### src/rtl/uart_transceiver.sv
// Full-duplex 8N1 UART: an edge-triggered byte transmitter and a mid-bit
// sampling byte receiver sharing one clock and asynchronous reset.
module uart_transceiver #(
  parameter int CLK_FREQ  = 50_000_000,
  parameter int BAUD_RATE = 115200
) (
  input  logic       sys_clk,
  input  logic       sys_rst_n,
  input  logic       uart_en,
  input  logic [7:0] uart_din,
  output logic       uart_tx_busy,
  output logic       uart_txd,
  input  logic       uart_rxd,
  output logic       uart_done,
  output logic [7:0] uart_data
);

  localparam int BPS_CNT = CLK_FREQ / BAUD_RATE;
  localparam int CW      = $clog2(BPS_CNT + 1);
  localparam logic [CW-1:0] CNT_ZERO = {CW{1'b0}};
  localparam logic [CW-1:0] CNT_ONE  = {{(CW-1){1'b0}}, 1'b1};
  localparam logic [CW-1:0] BPS_LAST = CW'(BPS_CNT - 1);
  localparam logic [CW-1:0] BPS_MID  = CW'(BPS_CNT / 2);

  typedef enum logic [0:0] {TX_IDLE = 1'b0, TX_SEND = 1'b1} tx_state_t;
  typedef enum logic [0:0] {RX_IDLE = 1'b0, RX_RECV = 1'b1} rx_state_t;

  // ---------------- transmitter ----------------
  logic          en_d0_r, en_d1_r;
  logic          tx_start_s;
  tx_state_t     tx_state_r, tx_state_n;
  logic [CW-1:0] tx_clk_r, tx_clk_n;
  logic [3:0]    tx_bit_r, tx_bit_n;
  logic [7:0]    tx_shift_r, tx_shift_n;
  logic          txd_r, txd_n;
  logic          busy_r, busy_n;

  assign tx_start_s = en_d0_r & ~en_d1_r;

  // Request edge detector for uart_en
  always_ff @(posedge sys_clk or negedge sys_rst_n) begin
    if (!sys_rst_n) begin
      en_d0_r <= 1'b0;
      en_d1_r <= 1'b0;
    end else begin
      en_d0_r <= uart_en;
      en_d1_r <= en_d0_r;
    end
  end

  // Transmit state and datapath registers
  always_ff @(posedge sys_clk or negedge sys_rst_n) begin
    if (!sys_rst_n) begin
      tx_state_r <= TX_IDLE;
      tx_clk_r   <= CNT_ZERO;
      tx_bit_r   <= 4'd0;
      tx_shift_r <= 8'h00;
      txd_r      <= 1'b1;
      busy_r     <= 1'b0;
    end else begin
      tx_state_r <= tx_state_n;
      tx_clk_r   <= tx_clk_n;
      tx_bit_r   <= tx_bit_n;
      tx_shift_r <= tx_shift_n;
      txd_r      <= txd_n;
      busy_r     <= busy_n;
    end
  end

  // Transmit next-state: txd_n is the level of the bit that starts next cycle
  always_comb begin
    tx_state_n = tx_state_r;
    tx_clk_n   = tx_clk_r;
    tx_bit_n   = tx_bit_r;
    tx_shift_n = tx_shift_r;
    txd_n      = txd_r;
    busy_n     = busy_r;
    case (tx_state_r)
      TX_IDLE: begin
        if (tx_start_s) begin
          tx_state_n = TX_SEND;
          tx_clk_n   = CNT_ZERO;
          tx_bit_n   = 4'd0;
          tx_shift_n = uart_din;
          txd_n      = 1'b0;
          busy_n     = 1'b1;
        end else begin
          txd_n  = 1'b1;
          busy_n = 1'b0;
        end
      end
      TX_SEND: begin
        if (tx_clk_r == BPS_LAST) begin
          tx_clk_n = CNT_ZERO;
          if (tx_bit_r == 4'd9) begin
            tx_state_n = TX_IDLE;
            txd_n      = 1'b1;
            busy_n     = 1'b0;
          end else begin
            tx_bit_n = tx_bit_r + 4'd1;
            if (tx_bit_r == 4'd8) begin
              txd_n = 1'b1;
            end else begin
              txd_n      = tx_shift_r[0];
              tx_shift_n = {1'b0, tx_shift_r[7:1]};
            end
          end
        end else begin
          tx_clk_n = tx_clk_r + CNT_ONE;
        end
      end
      default: begin
        tx_state_n = TX_IDLE;
        txd_n      = 1'b1;
        busy_n     = 1'b0;
      end
    endcase
  end

  assign uart_txd     = txd_r;
  assign uart_tx_busy = busy_r;

  // ---------------- receiver ----------------
  logic          rx_s0_r, rx_s1_r, rx_d_r;
  logic          rx_fall_s;
  rx_state_t     rx_state_r, rx_state_n;
  logic [CW-1:0] rx_clk_r, rx_clk_n;
  logic [3:0]    rx_bit_r, rx_bit_n;
  logic [7:0]    rx_shift_r, rx_shift_n;
  logic [7:0]    rx_data_r, rx_data_n;
  logic          done_r, done_n;

  assign rx_fall_s = rx_d_r & ~rx_s1_r;

  // Synchronizer for the asynchronous rx pin plus one delay stage
  always_ff @(posedge sys_clk or negedge sys_rst_n) begin
    if (!sys_rst_n) begin
      rx_s0_r <= 1'b0;
      rx_s1_r <= 1'b0;
      rx_d_r  <= 1'b0;
    end else begin
      rx_s0_r <= uart_rxd;
      rx_s1_r <= rx_s0_r;
      rx_d_r  <= rx_s1_r;
    end
  end

  // Receive state and datapath registers
  always_ff @(posedge sys_clk or negedge sys_rst_n) begin
    if (!sys_rst_n) begin
      rx_state_r <= RX_IDLE;
      rx_clk_r   <= CNT_ZERO;
      rx_bit_r   <= 4'd0;
      rx_shift_r <= 8'h00;
      rx_data_r  <= 8'h00;
      done_r     <= 1'b0;
    end else begin
      rx_state_r <= rx_state_n;
      rx_clk_r   <= rx_clk_n;
      rx_bit_r   <= rx_bit_n;
      rx_shift_r <= rx_shift_n;
      rx_data_r  <= rx_data_n;
      done_r     <= done_n;
    end
  end

  // Receive next-state: all decisions are taken at the bit midpoint
  always_comb begin
    rx_state_n = rx_state_r;
    rx_clk_n   = rx_clk_r;
    rx_bit_n   = rx_bit_r;
    rx_shift_n = rx_shift_r;
    rx_data_n  = rx_data_r;
    done_n     = 1'b0;
    case (rx_state_r)
      RX_IDLE: begin
        if (rx_fall_s) begin
          rx_state_n = RX_RECV;
          rx_clk_n   = CNT_ZERO;
          rx_bit_n   = 4'd0;
        end else begin
          rx_state_n = RX_IDLE;
        end
      end
      RX_RECV: begin
        if (rx_clk_r == BPS_LAST) begin
          rx_clk_n = CNT_ZERO;
          rx_bit_n = rx_bit_r + 4'd1;
        end else begin
          rx_clk_n = rx_clk_r + CNT_ONE;
        end
        if (rx_clk_r == BPS_MID) begin
          if (rx_bit_r == 4'd0) begin
            // A start bit that has gone high again by mid-bit is a glitch
            if (rx_s1_r) begin
              rx_state_n = RX_IDLE;
            end else begin
              rx_state_n = RX_RECV;
            end
          end else if (rx_bit_r == 4'd9) begin
            rx_state_n = RX_IDLE;
            if (rx_s1_r) begin
              rx_data_n = rx_shift_r;
              done_n    = 1'b1;
            end else begin
              rx_data_n = rx_data_r;
            end
          end else begin
            rx_shift_n = {rx_s1_r, rx_shift_r[7:1]};
          end
        end else begin
          rx_shift_n = rx_shift_r;
        end
      end
      default: begin
        rx_state_n = RX_IDLE;
      end
    endcase
  end

  assign uart_done = done_r;
  assign uart_data = rx_data_r;

endmodule

### config.mk
export PLATFORM = asap7
export DESIGN_NAME = uart_transceiver
export DESIGN_NICKNAME = d
export VERILOG_FILES = /design/src/rtl/uart_transceiver.sv
export SDC_FILE = /design/constraint.sdc
export NUM_CORES = 1
export LEC_CHECK = 0
export BUFFER_PORTS_ARGS = -buffer_cell BUFx3_ASAP7_75t_R
export CAP_MARGIN = 20
export CORE_ASPECT_RATIO = 0.75
export CORE_MARGIN = 0.5
export CORE_UTILIZATION = 55
export CORNER = TC
export CTS_BUF_LIST = BUFx4_ASAP7_75t_R BUFx8_ASAP7_75t_R
export DETAILED_ROUTE_END_ITERATION = 7
export PLACE_DENSITY = 0.74
export SLEW_MARGIN = 25
export SYNTH_ARGS = -nofsm -noshare
export SYNTH_HDL_FRONTEND = slang
export SYNTH_SLANG_ARGS = --single-unit
### constraint.sdc
# times in ps, capacitances in fF
create_clock -name sys_clk -period 465 [get_ports sys_clk]
set_input_delay 23.25 -clock sys_clk [delete_from_list [all_inputs] [get_ports sys_clk]]
set_output_delay 23.25 -clock sys_clk [all_outputs]
set_load 0.5 [all_outputs]
### Word-level counts from Yosys, hierarchy flattened

Cells that the tools add are included.

* register bits after elaboration: 60
* bits of input ports: 12
* output and inout port bits: 11
* logic and storage cells: 90

* add/sub/neg operators: 4
* equality and inequality tests: 13
* muxes and demuxes: 41
* bitwise logic cells: 8
* reductions and logical operators: 7

Operators by type and width (number)
* 2-to-1 mux 9 bit: 4
* one-hot mux 9 bit (2 select lines): 2
* 2-to-1 mux 8 bit: 4
* 2-to-1 mux 4 bit: 5
* 2-to-1 mux 1 bit: 19
* adder 9 x 1 -> 9 bit, second input constant: 2
* equality test 9 bit, second input constant: 2
* one-hot mux 4 bit (2 select lines): 2
* one-hot mux 8 bit (2 select lines): 1
* equality test 4 bit, second input constant: 3
* equality test 9 x 8 -> 1 bit, second input constant: 1
* adder 4 x 1 -> 4 bit, second input constant: 2
* inequality test 2 bit, second input constant: 4
* one-hot mux 1 bit (2 select lines): 4
* AND reduction 4 bit: 2
* inequality test 2 x 1 -> 1 bit, second input constant: 3
* inverter 1 bit: 6
* AND reduction 5 bit: 1
* zero test 4 bit: 1
* AND reduction 2 bit: 2
* AND reduction 3 bit: 1
* AND 1 bit: 2

### Logic depth before layout (Yosys ltp)

Gate-level depths: netlist of the first run.

* word-level depth: 5
* gate-level depth with buffers: 7
* depth with buffers taken out: 5

### Worst setup path after synthesis of the first run

Ideal clock, no wire load.

* path kind: register to register
* start point: register rx_clk_r[4]
* end point: register rx_data_r[0], in the netlist uart_data[0]
* setup time: 25.0 ps
* arrival time: 253.1 ps
* required time: 440.0 ps
* path slack: 187.0 ps
* cell stages (with the launch flop): 6
* buffers on the path: 0
* period minus slack after synthesis: 278.0 ps
* cells stage by stage: DFFASRHQNx1 OR4x1 OR4x2 OR3x2 AND2x2 AOI21x1

* longest elaborated chain between the ends: 2

RTL lines
* from (decl): line 127 `logic [CW-1:0] rx_clk_r, rx_clk_n;`
* from (signal assigned): line 159 `rx_clk_r <= rx_clk_n;`
* equality test 9 x 8 -> 1 bit: line 192 `if (rx_clk_r == BPS_MID) begin`
* AND reduction 5 bit (no source line)
* to (signal assigned): line 162 `rx_data_r <= rx_data_n;`
* to (decl): line 130 `logic [7:0] rx_data_r, rx_data_n;`

No other way between the ends.
A chain may end at the register's enable or synchronous reset.

### Final worst setup path of the first run

Ends and elaborated chain as after synthesis.

==> results of run 1 <==
==> cell usage in the layout, fill, tap and decap left out, types with 2 or more instances in the layout <==
master	instances
XNOR2x2_ASAP7_75t_R	2
OR4x1_ASAP7_75t_R	8
TIEHIx1_ASAP7_75t_R	60
AO22x1_ASAP7_75t_R	3
OR5x1_ASAP7_75t_R	5
OAI21x1_ASAP7_75t_R	7
AO21x1_ASAP7_75t_R	29
OA21x2_ASAP7_75t_R	16
INVx1_ASAP7_75t_R	43
DFFASRHQNx1_ASAP7_75t_R	60
AND3x1_ASAP7_75t_R	14
BUFx2_ASAP7_75t_R	15
OR3x1_ASAP7_75t_R	15
INVx2_ASAP7_75t_R	5
AOI21x1_ASAP7_75t_R	20
OR2x2_ASAP7_75t_R	7
OAI22x1_ASAP7_75t_R	2
OA211x2_ASAP7_75t_R	4
NAND2x1_ASAP7_75t_R	14
AND2x2_ASAP7_75t_R	25
NOR3x1_ASAP7_75t_R	3
NOR2x1_ASAP7_75t_R	15
BUFx3_ASAP7_75t_R	23
BUFx4_ASAP7_75t_R	9
AND4x1_ASAP7_75t_R	2
==> sequential cells by signal, indices dropped and copies added, names as in the netlist, 4 cells and up <==
register,cells
rx_clk_r,9
tx_bit_r,4
tx_shift_r,8
tx_clk_r,9
uart_data,8
rx_bit_r,4
rx_shift_r,8
==> worst register-to-register path, stage delays in order (launching register included) <==
cell	delay [ps]
DFFASRHQNx1_ASAP7_75t_R	82
OR4x1_ASAP7_75t_R	50
OR4x2_ASAP7_75t_R	53
OR3x2_ASAP7_75t_R	49
AND2x2_ASAP7_75t_R	29
AOI21x1_ASAP7_75t_R	12
==> what timing repair did <==
item,CTS,global route
hold buffers,14,1
setup buffers,0,0
hold endpoints to repair,67,1
==> layer usage <==
metal / wire length [µm] / GRT usage (%)
M3: 351 / 17.9
M7: 0 / 0
M2: 307 / 24.3
M5: 14 / 2.54
M4: 67 / 2.89
M6: 0 / 0
==> path summary, 6_finish.rpt <==
path                        startpoint           end  slack [ps]  cells past startpoint
min in group sys_clk           uart_en       en_d0_r          10                      4
min reg2reg                    rx_s0_r       rx_s1_r          48                      1
max in group asynchronous    sys_rst_n      uart_txd         389                      2
min                          sys_rst_n  uart_data[4]        -0.2                      2
max                        rx_clk_r[4]  uart_data[0]         171                      5
max reg2reg                rx_clk_r[4]  uart_data[0]         171                      5
==> cells by family after synthesis <==
kind of cell / after synthesis
DFF: 60
AOI/OAI and AO/OA: 84
other: 1
and+or+nand+nor: 113
xor gates and xnor gates: 4
buffers and inverters: 57
==> metrics by stage <==
stage               worst slack [ps]  area, µm²  total power [mW]
CTS                              173       53.9             0.338
finish                           171       53.9             0.337
floorplan                        187       48.6             0.224
detailed placement               171       51.4             0.237
global placement                 177       51.4             0.235
global route                     165       53.9             0.349
==> power breakdown <==
part	internal, mW	switching [mW]
sequential	0.133	0.0280
clock	0.0452	0.0548
combinational	0.0409	0.0350
total	0.219	0.118
==> area by class of cell <==
cell class	count	area, µm²
fill	433	28.1
sequential	60	22.7
multi-input combinational	201	20.3
timing repair buffer	38	3.11
tie	60	2.62
inverter	45	2.00
tap	58	1.69
clock buffer	10	1.09
clock inverter	5	0.335
==> impl_metrics.json, run 1 <==
{
  "io_buffers": 22,
  "synthSimpleGateAreaFrac_pct": 23.3,
  "critPathTopFamily": "simple AND/OR/NAND/NOR gates",
  "total_leakage_power_nw": 38.7,
  "num_antenna_cells": 0,
  "floorplan.core_area_um2": 82.0,
  "worst-setup-path-type": "flip-flop to flip-flop",
  "die_h_um": 8.92,
  "htreeDepth": 3,
  "clkSlewWorstSetupHoldPaths_ps": 21,
  "synth_seq_cells": 60,
  "synth_async_sr_flop_share_pct": 100,
  "core.rowCount": 29,
  "overflow": 0,
  "cts_buffers": 9,
  "timing_worst_slew_pin_value_ps": 190,
  "final-max-slew-violation-count": 0,
  "ctsRootBufferMaster": "BUFx4_ASAP7_75t_R",
  "synth.largest_area_cell": "DFFASRHQNx1_ASAP7_75t_R",
  "max_stage_delay_ps": 82,
  "io-pin-count": 23,
  "hp-class": "primary input to async pin",
  "worst_slew_margin_rel_pct": 40.7,
  "tns_ps": 0,
  "crit_fanout": 8,
  "final_min_period_over_clock_period_pct": 63.1,
  "rsz0062_at_grt": "no",
  "cts_max_path_buffers": 2,
  "die-width_um": 11.6,
  "crit_path_end_kind": "flip-flop",
  "dominant_combinational_cell_family_by_area_after_synthesis": "simple AND/OR/NAND/NOR gates",
  "max_freq_mhz": 3410,
  "avgSynthCellArea_um2": 0.144,
  "clock_sinks": 60,
  "final_net_count": 427,
  "timing.critical_path.slowest_stage_cell": "DFFASRHQNx1_ASAP7_75t_R",
  "remaining_drc_errors": 0,
  "floorplan.initialDensity_pct": 56.1,
  "synth_area_um2": 46.0,
  "tritoncts_clock_tree": "done",
  "critical_path.startpoint_type": "flip-flop",
  "initial_drt_pass_iterations": 3,
  "final_weighted_congestion_in_routability_driven_placement": 0.554,
  "ir_worst_vdd_v": 0.00300,
  "critPathArrivalTime_ps": 335,
  "finalSetupViolCount": 0,
  "share_of_final_layout_standard_cells_stronger_than_drive_strength_1_pct": 27.4,
  "post_synth_main_area_contributors": "DFFASRHQNx1_ASAP7_75t_R (49%), AO21x1_ASAP7_75t_R (5.5%), AOI21x1_ASAP7_75t_R (5.1%), AND2x2_ASAP7_75t_R (4.8%), INVx1_ASAP7_75t_R (4.1%)",
  "run_status": "complete, but fails checks",
  "syn_to_final_growth_pct": 17.2,
  "worstPathCellList": "OR4x1 > OR4x2 > OR3x2 > AND2x2 > AOI21x1",
  "power_density_over_the_cells_nw_per_um2": 6250,
  "synthMostInstantiatedCell": "DFFASRHQNx1_ASAP7_75t_R",
  "fin_hold_ws_ps": -0.195,
  "failed_checks": "hold timing",
  "later_pin_clock_latency_in_the_skew_report_ps": 61,
  "yosys.area_share.adder_pct": 0,
  "share_of_the_synthesized_area_in_compound_gates_ao_oa_aoi_oai_pct": 19.4,
  "final_period_minus_worst_setup_slack_ps": 294,
  "yosysSeqAreaShare_pct": 49.4,
  "netlist-cell-type-count": 34,
  "finalWirelength_um": 741,
  "post_cts_resized": 0,
  "grt_pass1_wl_um": 1280,
  "utilization_pct": 65.7,
  "xor_xnor_share_of_the_synthesized_area_pct": 1.43,
  "netlist.area_leader.share_pct": 49.4,
  "gr-usage-all-layers_pct": 9.65,
  "predominant_post_synthesis_flop_cell": "DFFASRHQNx1_ASAP7_75t_R",
  "ys_warn_count": 1,
  "design.die.area_um2": 103,
  "num_vias": 3128,
  "finish.cell_count_without_fillers": 477,
  "netlist_top_cells_count": "DFFASRHQNx1_ASAP7_75t_R (60), INVx1_ASAP7_75t_R (43), AO21x1_ASAP7_75t_R (29)",
  "first_global_vias": 2881,
  "dp_cells": 447,
  "dpl.hpwl_um": 524,
  "worst-endpoint-required_ps": 506,
  "route.antenna.remaining_nets": 0,
  "timing.max_cap.violations": 0,
  "grt_max_degree": 61,
  "routed_via_density": 6.56,
  "routed_wire_length_per_instance_um": 1.55,
  "final_hold_viol_count": 1,
  "crit_buf_inv": 0,
  "detailedRoute.firstIterationViolations": 64,
  "skew_ps": 3.96,
  "synthesis.instances": 319
}
Power figures use the tool's default switching activity.
==> run 2, diff against run 1 <==
clock period = 272 ps   (was 465 ps; I/O delays follow)
==> impl_metrics.json, run 2 (synthesis results as in run 1) <==
{
  "crit_path_end_kind": "flip-flop",
  "power_share_of_the_combinational_group_pct": 28.1,
  "register_share_of_total_power_pct": 40.4,
  "worstPathCellList": "OR4x1 > OR4x2 > OR3x2 > AND2x2 > AOI21x1",
  "later_pin_clock_latency_in_the_skew_report_ps": 61,
  "timing.critical_path.slowest_stage_cell": "DFFASRHQNx1_ASAP7_75t_R",
  "postLayoutSetupSlackWorst_ps": 5.45,
  "mostFrequentLayoutCells": "DFFASRHQNx1_ASAP7_75t_R (60), TIEHIx1_ASAP7_75t_R (60), BUFx3_ASAP7_75t_R (49), INVx1_ASAP7_75t_R (43), AO21x1_ASAP7_75t_R (29)",
  "finalSetupViolCount": 0,
  "routed_via_density": 6.44,
  "net-switching-power_uw": 211,
  "overflow": 0,
  "placement.cell_area_um2": 53.7,
  "skew_ps": 3.41,
  "grt_max_degree": 40,
  "worst_slew_margin_rel_pct": 47.2,
  "power_report.internal_total_uw": 432,
  "crit_buf_inv": 0,
  "max_stage_delay_ps": 64,
  "critical_path.startpoint_type": "flip-flop",
  "timing.max_cap.violations": 0,
  "critPathArrivalTime_ps": 310,
  "num_antenna_cells": 0,
  "die-width_um": 11.6,
  "ir_worst_vdd_v": 0.00386,
  "fin_hold_ws_ps": 5.76,
  "wl_m4_um": 68,
  "final_min_period_over_clock_period_pct": 98.0,
  "die_h_um": 8.92,
  "share_of_final_layout_standard_cells_stronger_than_drive_strength_1_pct": 32.9,
  "htreeDepth": 3,
  "dpl.hpwl_um": 583,
  "detailedRoute.firstIterationViolations": 75,
  "grt_pass1_wl_um": 1350,
  "detailedPlace.worstSlack_ps": 0.462,
  "rsz0062_at_grt": "no",
  "dp_cells": 472,
  "clock_network_fraction_of_total_power_pct": 31.6,
  "clkSlewWorstSetupHoldPaths_ps": 20,
  "initial_drt_pass_iterations": 4,
  "post_cts_resized": 0,
  "critPathTopFamily": "simple AND/OR/NAND/NOR gates",
  "crit_fanout": 8,
  "worst-endpoint-required_ps": 315,
  "core.rowCount": 29,
  "floorplan.core_area_um2": 82.0,
  "final_design_area_no_fill_um2": 57.1,
  "switching_share_pct": 32.8,
  "reg.largest.list": "rx_clk_r (9), tx_clk_r (9)",
  "route.m3.wl_um": 419,
  "final-max-slew-violation-count": 0,
  "power.total_uw": 643,
  "worst-setup-path-type": "flip-flop to flip-flop",
  "design.die.area_um2": 103,
  "tritoncts_clock_tree": "done",
  "finalWirelength_um": 805,
  "syn_to_final_growth_pct": 24.1,
  "io_buffers": 22,
  "floorplan.initialDensity_pct": 56.1,
  "final_net_count": 460,
  "hp-class": "primary input to flip-flop",
  "finish.cell_count_without_fillers": 511,
  "routed_wire_length_per_instance_um": 1.58,
  "num_vias": 3293,
  "total_leakage_power_nw": 44.3,
  "final_period_minus_worst_setup_slack_ps": 267,
  "cts_buffers": 9,
  "timing_worst_slew_pin_value_ps": 169,
  "final_hold_viol_count": 0,
  "io-pin-count": 23,
  "route.antenna.remaining_nets": 0,
  "power_density_over_the_cells_nw_per_um2": 11300,
  "remaining_drc_errors": 0,
  "route.layer.m2.wl_um": 294,
  "gr-usage-all-layers_pct": 10.3,
  "cts_max_path_buffers": 2,
  "first_global_vias": 3072,
  "max_freq_mhz": 3750,
  "clock_sinks": 60,
  "ctsRootBufferMaster": "BUFx4_ASAP7_75t_R",
  "run_status": "complete, no violations",
  "final_weighted_congestion_in_routability_driven_placement": 0.540
}
==> run 2: per-stage QoR <==
step                setup TNS, ps  utilization, %
floorplan                   -38.7               -
global placement                0            65.4
detailed placement              0            65.4
CTS                             0            69.4
global route                    0            69.7
finish                          0            69.7
==> run 2: repair_timing <==
item	CTS	global route
setup buffers	0	2
setup endpoints to repair	0	3
endpoints found under the hold margin	49	1
hold buffers	20	1
==> run 2: cell type report <==
class                   instances  area, µm²
well taps                      58       1.69
clock buffers                  13       1.55
flip-flops and latches         60       22.7
inverters                      45       2.00
fillers                       436       24.9
clock inverters                 3      0.233
multi-input cells             201       20.3
repair buffers                 71       5.96
tie cells                      60       2.62
==> run 2: final timing paths <==
check                      depth (start not counted)         from       endpoint  slack [ps]
max                                                5  rx_clk_r[4]   uart_data[5]           5
min                                                4  uart_din[7]  tx_shift_r[7]           6
max reg2reg                                        5  rx_clk_r[4]   uart_data[5]           5
min reg2reg                                        1      rx_s0_r        rx_s1_r          46
max in group asynchronous                          5    sys_rst_n   uart_tx_busy         182
min in group asynchronous                          5    sys_rst_n       uart_txd           9
==> run 2: routing by layer <==
metal	part of all wire, %	global-route usage, %	vias to the layer above
M4	8.4	2.70	37
M7	0	0	-
M6	0.12	0	0
M3	52	21.0	172
M5	2.6	3.21	2
M1	-	-	1272
M2	37	23.7	1810
==> run 2: power by group through the flow <==
stage	Combinational, mW	Sequential, mW	Clock (mW)
2_1_floorplan	0.115	0.268	0
3_3_place_gp	0.171	0.264	0
3_5_place_dp	0.173	0.264	0
4_1_cts	0.179	0.259	0.205
5_1_grt	0.189	0.262	0.213
6_report	0.181	0.259	0.203
==> run 2: worst register-to-register path, delay by kind of cell, from the launching register on <==
family	cells	stage delay, ps
flip-flops	1	64
AO/OA/AOI/OAI	1	12
AND/OR/NAND/NOR	4	174
